`src/rtl/spatz_perf_sampler_pkg.sv`:
```
// Shared types and constants for the perf counter sampler.
package spatz_perf_sampler_pkg;

  localparam int unsigned CounterWidth  = 48;
  localparam int unsigned CounterStride = 8;

  typedef enum logic [1:0] {
    Idle,
    Read,
    Clear,
    Done
  } state_e;

  // Default register bus request/response types (32-bit address, 64-bit data).
  typedef struct packed {
    logic [31:0] addr;
    logic        write;
    logic [63:0] wdata;
    logic [7:0]  wstrb;
    logic        valid;
  } perf_reg_req_t;

  typedef struct packed {
    logic [63:0] rdata;
    logic        error;
    logic        ready;
  } perf_reg_rsp_t;

endpackage

```
`src/rtl/spatz_perf_sampler_timer.sv`:
```
// Periodic trigger source: down-counter that fires on reaching 1 and reloads from period_i.
module spatz_perf_sampler_timer (
  input  logic        clk_i,
  input  logic        rst_ni,
  input  logic        enable_i,
  input  logic [31:0] period_i,
  output logic        fire_o
);

  logic [31:0] cnt_q, cnt_d;
  logic [31:0] cur;

  // A stored zero means "freshly loaded": the live period_i is the current count.
  always_comb begin
    cur    = (cnt_q == '0) ? period_i : cnt_q;
    cnt_d  = period_i;
    fire_o = 1'b0;
    if (enable_i && (period_i != '0)) begin
      if (cur == 32'd1) begin
        fire_o = 1'b1;
      end else begin
        cnt_d = cur - 32'd1;
      end
    end
  end

  always_ff @(posedge clk_i or negedge rst_ni) begin
    if (!rst_ni) begin
      cnt_q <= '0;
    end else begin
      cnt_q <= cnt_d;
    end
  end

endmodule

```
`src/rtl/spatz_perf_sampler.sv`:
```
// Reg bus initiator that reads (and optionally clears) the perf counters and publishes
// a coherent double-buffered snapshot.
module spatz_perf_sampler
  import spatz_perf_sampler_pkg::*;
#(
  parameter int unsigned          NumCounters  = 16,
  parameter int unsigned          AddrWidth    = 32,
  parameter int unsigned          DataWidth    = 64,
  parameter logic [AddrWidth-1:0] PerfBaseAddr = '0,
  parameter type                  reg_req_t    = perf_reg_req_t,
  parameter type                  reg_rsp_t    = perf_reg_rsp_t
) (
  input  logic                                clk_i,
  input  logic                                rst_ni,
  input  logic                                enable_i,
  input  logic [31:0]                         period_i,
  input  logic                                trigger_i,
  input  logic                                clear_on_sample_i,
  input  logic                                clear_status_i,
  output reg_req_t                            reg_req_o,
  input  reg_rsp_t                            reg_rsp_i,
  output logic [NumCounters*CounterWidth-1:0] snapshot_o,
  output logic                                snapshot_valid_o,
  output logic                                busy_o,
  output logic [31:0]                         sample_count_o,
  output logic                                err_o,
  output logic                                overrun_o
);

  localparam int unsigned IdxWidth = (NumCounters > 1) ? $clog2(NumCounters) : 1;
  localparam logic [IdxWidth-1:0] LastIdx = IdxWidth'(NumCounters - 1);

  state_e                                   state_q, state_d;
  logic [IdxWidth-1:0]                      idx_q, idx_d;
  logic                                     clr_mode_q, clr_mode_d;
  logic [NumCounters-1:0][CounterWidth-1:0] shadow_q, shadow_d;
  logic [NumCounters-1:0][CounterWidth-1:0] snap_q, snap_d;
  logic [31:0]                              count_q, count_d;
  logic                                     err_q, err_d;
  logic                                     ovr_q, ovr_d;

  logic                 fire;
  logic                 start;
  logic                 req_active;
  logic                 beat_done;
  logic                 last;
  logic [AddrWidth-1:0] addr;

  spatz_perf_sampler_timer u_timer (
    .clk_i    (clk_i),
    .rst_ni   (rst_ni),
    .enable_i (enable_i),
    .period_i (period_i),
    .fire_o   (fire)
  );

  assign start      = trigger_i | fire;
  assign req_active = (state_q == Read) || (state_q == Clear);
  assign beat_done  = req_active & reg_rsp_i.ready;
  assign last       = (idx_q == LastIdx);
  assign addr       = PerfBaseAddr + AddrWidth'(idx_q) * AddrWidth'(CounterStride);

  generate
    if (DataWidth > CounterWidth) begin : gen_unused_rdata
      logic unused_rdata;
      assign unused_rdata = ^reg_rsp_i.rdata[DataWidth-1:CounterWidth];
    end
  endgenerate

  always_comb begin
    state_d    = state_q;
    idx_d      = idx_q;
    clr_mode_d = clr_mode_q;
    shadow_d   = shadow_q;
    snap_d     = snap_q;
    count_d    = count_q;
    // A new event in the same cycle as clear_status_i must win.
    err_d      = err_q & ~clear_status_i;
    ovr_d      = ovr_q & ~clear_status_i;

    if (start && (state_q != Idle)) begin
      ovr_d = 1'b1;
    end

    unique case (state_q)
      Idle: begin
        if (start) begin
          state_d    = Read;
          idx_d      = '0;
          clr_mode_d = clear_on_sample_i;
        end
      end
      Read: begin
        if (beat_done) begin
          shadow_d[idx_q] = reg_rsp_i.error ? '0 : reg_rsp_i.rdata[CounterWidth-1:0];
          if (reg_rsp_i.error) begin
            err_d = 1'b1;
          end
          if (clr_mode_q) begin
            state_d = Clear;
          end else if (last) begin
            state_d = Done;
          end else begin
            idx_d = idx_q + IdxWidth'(1);
          end
        end
      end
      Clear: begin
        if (beat_done) begin
          if (reg_rsp_i.error) begin
            err_d = 1'b1;
          end
          if (last) begin
            state_d = Done;
          end else begin
            state_d = Read;
            idx_d   = idx_q + IdxWidth'(1);
          end
        end
      end
      Done: begin
        snap_d  = shadow_q;
        count_d = count_q + 32'd1;
        state_d = Idle;
      end
      default: state_d = Idle;
    endcase
  end

  always_comb begin
    reg_req_o = '0;
    if (req_active) begin
      reg_req_o.valid = 1'b1;
      reg_req_o.addr  = addr;
      reg_req_o.write = (state_q == Clear);
      reg_req_o.wdata = '0;
      if (state_q == Clear) begin
        reg_req_o.wstrb = '1;
      end
    end
  end

  // During the commit cycle show the new data so it lines up with the valid pulse.
  assign snapshot_o       = (state_q == Done) ? shadow_q : snap_q;
  assign snapshot_valid_o = (state_q == Done);
  assign busy_o           = (state_q != Idle);
  assign sample_count_o   = count_q;
  assign err_o            = err_q;
  assign overrun_o        = ovr_q;

  always_ff @(posedge clk_i or negedge rst_ni) begin
    if (!rst_ni) begin
      state_q    <= Idle;
      idx_q      <= '0;
      clr_mode_q <= 1'b0;
      shadow_q   <= '0;
      snap_q     <= '0;
      count_q    <= '0;
      err_q      <= 1'b0;
      ovr_q      <= 1'b0;
    end else begin
      state_q    <= state_d;
      idx_q      <= idx_d;
      clr_mode_q <= clr_mode_d;
      shadow_q   <= shadow_d;
      snap_q     <= snap_d;
      count_q    <= count_d;
      err_q      <= err_d;
      ovr_q      <= ovr_d;
    end
  end

endmodule

```
`config.mk`:
```
export PLATFORM = ihp-sg13g2
export DESIGN_NAME = spatz_perf_sampler
export DESIGN_NICKNAME = d
export VERILOG_FILES = /design/src/rtl/spatz_perf_sampler_pkg.sv /design/src/rtl/spatz_perf_sampler_timer.sv /design/src/rtl/spatz_perf_sampler.sv
export SDC_FILE = /design/constraint.sdc
export NUM_CORES = 2
export LEC_CHECK = 0
export ABC_AREA = 1
export BUFFER_PORTS_ARGS = -buffer_cell sg13g2_buf_2
export CAP_MARGIN = 10
export CORE_MARGIN = 20
export CORE_UTILIZATION = 25
export CTS_BUF_LIST = sg13g2_buf_4
export DETAILED_ROUTE_END_ITERATION = 8
export GPL_ROUTABILITY_DRIVEN = 0
export MAX_ROUTING_LAYER = Metal4
export PLACE_DENSITY_LB_ADDON = 0.05
export RECOVER_POWER = 25
export SYNTH_ARGS = -nofsm -noshare
export SYNTH_HDL_FRONTEND = slang
export SYNTH_SLANG_ARGS = --single-unit
```
`constraint.sdc`:
```
create_clock -name clk_i -period 1.7 [get_ports clk_i]
set_input_delay 0.085 -clock clk_i [delete_from_list [all_inputs] [get_ports clk_i]]
set_output_delay 0.085 -clock clk_i [all_outputs]
set_load 0.05 [all_outputs]
```
# Word-level counts from Yosys, hierarchy flattened
# Cells that the tools add are included.
# word_totals
output_inout_bits	910
register_bits	1609
inputBits	104
# op_classes
eq_ne	10
muxes	29
order_cmp	2
n_bitwise	5
addsub	3
n_reduce_logical	14
# op_table
operator	count
768-bit bitwise mux	1
768-bit two-way mux	1
48-bit demux with 4-bit select	1
32-bit two-way mux	3
48-bit two-way mux	2
81-bit two-way mux	1
32-bit by 1-bit adder with 32-bit output, second input constant	1
32-bit by 1-bit == test with 1-bit output, second input constant	1
32-bit logical NOT	1
32-bit nonzero test	1
32-bit by 1-bit subtractor with 32-bit output, second input constant	1
4-bit two-way mux	5
2-bit two-way mux	6
4-bit one-hot mux with 3 select lines	1
8-bit two-way mux	1
2-bit != test, second input constant	4
2-bit one-hot mux with 4 select lines	1
1-bit two-way mux	6
4-bit by 5-bit < comparator with 1-bit output, second input constant	1
5-bit AND reduction	1
4-bit by 1-bit adder with 4-bit output, second input constant	1
2-bit == test, second input constant	2
4-bit == test, second input constant	1
4-bit by 1-bit greater-or-equal comparator with 1-bit output, second input constant	1
13 further kinds	18

# Longest topological paths before layout
# logic_depth
depth_word	8
mapped_depth	21
mapped_depth_nobuf	19

# Cells and area by module
# From an unflattened synthesis, not the netlist that was laid out.
# hier_totals
hier_cells	6533
area_unflattened_um2	116876.4
# by_module_without_submodules
module	cells_each	n_inst	area_per_inst_um2
spatz_perf_sampler	6213	1	112719.6
spatz_perf_sampler_timer	320	1	4156.8

# Least setup slack after synthesis
# No wires, ideal clock.
# synth_path
path_type	flip-flop to flip-flop
from	reg count_q[0] (netlist: sample_count_o[0])
to	reg count_q[28] (netlist: sample_count_o[28])
required_time_ns	1.570
path_stages_with_launch	14
path_slack_ns	-0.156
arrival_time_ns	1.725
n_path_buf	3
synth_period_minus_slack_ns	1.856
path_cell_list	dfrbpq_1 nand2_1 nor2_2 nand4_1 buf_2 nor3_2 nand4_1 buf_2 nor3_2 nand4_1 buf_4 nor4_2 nand2_1 xnor2_1
# synth_between
elab_chain_len	1
# synth_lines
element	line_no	source
start, declared	spatz_perf_sampler.sv:38	logic [31:0] count_q, count_d;
start signal, assigned	spatz_perf_sampler.sv:167	count_q <= count_d;
32-bit by 1-bit adder with 32-bit output	spatz_perf_sampler.sv:123	count_d = count_q + 32'd1;
# No other way between the ends.
# A chain may end at the register's enable or synchronous reset.

# Final worst setup path
# layout_path
from	reg state_q[0]
to	reg snap_q[396] in the netlist's numbering
# layout_between
elab_chain_len	2
# layout_lines
element	line_no	source
start, declared	spatz_perf_sampler.sv:33	state_e state_q, state_d;
start signal, assigned	spatz_perf_sampler.sv:153	state_q <= Idle;
start signal, assigned	spatz_perf_sampler.sv:162	state_q <= state_d;
2-bit == test	spatz_perf_sampler.sv:85	unique case (state_q)
768-bit two-way mux	n/a	
end signal, assigned	spatz_perf_sampler.sv:166	snap_q <= snap_d;
end, declared	spatz_perf_sampler.sv:37	logic [NumCounters-1:0][CounterWidth-1:0] snap_q, snap_d;
# No other way between the ends.

==> results.cfg <==
[run_status]
outcome = finished, violations left
violations = max-fanout violations, negative setup slack

[floorplan]
coreArea_um2 = 465000
ioPinCount = 1014
taps = 0
rows = 180
fp.dieH_um = 725
initial_core_util_pct = 25.2
dieWidth_um = 725
dieArea_um2 = 525000

[routing]
drt_wl_total_um = 369000
via_per_inst = 5.42
drt-wirelength-per-cell_um = 39.3
drcViolationCount = 0
wirelength_metal2_um = 166000
vias = 51000
drtPass1Iterations = 5
wl_metal4_um = 1630
wl_metal3_um = 201000
drtIter0Drc = 1676
postRouteAntennaNets = 0

[setup_path]
timing.rr.start = state_q[0]
crit_type = reg -> reg
cp_data_arrival_time_ns = 2.93
end_kind = flop
start_kind = flop
r2r_setup_slack_ns = -0.61
critPathCapture = snap_q[396]
rr_worst_depth = 26
startpoint = state_q[0]
r2r_end = snap_q[396]
cp.required_ns = 2.32
cp_max_fo = 8

[power]
finalPower_mw = 155
power_leakage_nw = 20300
power_density_nw_per_um2 = 989
vdd_ir_drop_max_mv = 29.0

[global_route]
grt_use_total_pct = 12.1
antenna_found_initial = 2
grt_pass1_wl_um = 507000
first_global_vias = 55700
gr-total-overflow = 0
grt_start_max_net_pins = 17

[place]
dp_slack_ns = -0.320
dp.cells = 8288
port_buffers = 905
dpl.hpwl_um = 292000

[sta]
setup_viol = 861
min_period_over_period_pct = 136
finalCriticalPeriod_ns = 2.31
final-max-slew-violation-count = 0
fin_hold_ws_ns = 0.173
final.setup_skew_ns = 0.0555
rsz0062_at_grt = true
tightestPinTransition_ns = 0.638
relSlewSlack_pct = 74.6
worst_slack_ns = -0.607
drv_fanout = 1
finalHoldViolCount = 0
tns_ns = -244.71
clock.fmax_mhz = 433

[synthesis]
synth_top_area_cell = dfrbpq_1
syn_area_per_cell_um2 = 17.8
ys_seq_elements = 1609
synth_flop_cell = dfrbpq_1
netlist_instances = 6572
synth_top_area_share_pct = 67.3
seq_area_frac_synth_pct = 67.3
synth.distinct_cells = 32
syn_area_um2 = 117000
ys_top_cells_by_area = dfrbpq_1, o21ai_1, nand2_1
yosys_warnings = 1

[cells_and_area]
final_layout_size_suffix_gt1_share_pct = 22.8
fin_nets = 9315
fin_cells = 9401
fill_cells = 30100
syn_to_final_growth_pct = 33.6

[clock_network]
htreeDepth = 6
cts_tree = built
cts.clk_slew.worst_paths_ns = 0.05
cts.sinks = 1609
clockRootBuffer = buf_4
clock_path_buffers = 4
clk_latency_ns = 0.77
cts_inserted_buffers = 398

[hold_path]
hold_path.class = in -> reg
hp-start = reg_rsp_i[32]

[flow_run]
cap_violations = 0
[worst min path at each step]
stage	end	slack, ns	cells past startpoint
2_1_floorplan	err_o	0.17	1
3_3_place_gp	err_o	0.28	2
3_5_place_dp	err_o	0.27	2
4_1_cts	u_timer.cnt_q[2]	0.001	6
5_1_grt	shadow_q[32]	0.001	6
6_report	shadow_q[462]	0.17	5
[final cells by class]
type | instances | area [um2] | area share, %
clock buffers | 401 | 5820 | 3.72
inverters | 837 | 4560 | 2.91
repair buffers | 2744 | 36300 | 23.2
diodes | 1 | 5.44 | 0.00348
tie cells | 92 | 668 | 0.426
multi-input cells | 3529 | 29300 | 18.7
flip-flops and latches | 1609 | 78800 | 50.3
clock inverters | 188 | 1120 | 0.715
[timing repair]
action                                  in CTS  in global routing
hold buffers                               153                 10
setup buffers                              394                113
gates resized for setup                    845                387
pin swaps                                  136                118
gates cloned                                 0                  0
endpoints found under the setup margin    1052               1562
endpoints found under the hold margin     1048                 18
[metrics by stage]
step                area (um2)  util (%)
finish                  157000      33.6
global route            157000      33.6
CTS                     154000      33.0
detailed placement      135000      29.0
global placement        135000      29.0
floorplan               118000         -
[per-layer routing]
metal   GRT usage (%)  share of wire [%]  vias to the layer above
Metal1              -                  -                    27400
Metal2           17.4                 45                    23400
Metal3           17.6                 55                      206
Metal4         0.0294               0.44                        0
Metal5              -                  0                        -
[cell usage in the layout (no fill, tap or decap), types with 17 or more instances in the layout]
master / Yosys / routed
a21oi_1: 35 / 35
and2_1: 21 / 21
buf_1: 540 / 917
buf_16: 0 / 153
buf_2: 44 / 849
buf_4: 9 / 764
buf_8: 3 / 299
dfrbpq_1: 1609 / 1603
dlygate4sd3_1: 0 / 163
inv_1: 835 / 982
inv_2: 2 / 37
nand2_1: 1648 / 1637
nand3_1: 18 / 18
nand4_1: 17 / 17
nor2_1: 58 / 58
nor2b_1: 64 / 63
o21ai_1: 1582 / 1582
tielo: 1 / 92
xnor2_1: 20 / 20
[Yosys cell counts, types with 4 or more instances]
cell and instances:
xor2_1 13, nand2_2 4, inv_1 835, nor4_1 10, nor2b_1 64, nand2_1 1648
nand3_1 18, nor3_1 10, a21oi_1 35, nor2_1 58, buf_4 9, buf_2 44
buf_1 540, nand4_1 17, o21ai_1 1582, nor3_2 4, dfrbpq_1 1609, xnor2_1 20
nand2b_1 9, and2_1 21
[worst max-delay path, cell delays in order, from the launching register on]
cell and delay [ns]:
dfrbpq_2 0.19, nand2_2 0.12, buf_8 0.12, buf_16 0.09
buf_16 0.08, buf_16 0.07, buf_16 0.07, buf_16 0.07
buf_16 0.07, o21ai_1 0.13, buf_1 0.10, buf_1 0.06
buf_1 0.07, buf_1 0.07, buf_1 0.07, buf_1 0.07
buf_1 0.06, buf_1 0.06, buf_1 0.07, buf_1 0.08
buf_1 0.09, buf_1 0.07, buf_1 0.06, buf_1 0.06
buf_1 0.06, buf_1 0.06, buf_1 0.06
[sequential cells by signal (all words and copies together), names as in the netlist]
register / cells
err_o: 1
state_q: 2
u_timer.cnt_q: 32
clr_mode_q: 1
snap_q: 768
sample_count_o: 32
shadow_q: 768
idx_q: 4
overrun_o: 1
[where the power goes]
part	internal [mW]	total [mW]	switching (mW)
Sequential	66.9	68.8	1.90
Combinational	23.4	66.3	43.0
Clock	9.06	19.7	10.6
Total	99.3	155	55.5
[cell families after synthesis]
family | after synthesis | synth area share [%]
other | 1 | 0.00619
AO/OA/AOI/OAI | 1623 | 12.6
flip-flops | 1609 | 67.3
AND/OR/NAND/NOR | 1873 | 12.0
buffers and inverters | 1433 | 7.75
XOR/XNOR | 33 | 0.409
Note: power is estimated with default switching activity, not from simulation.
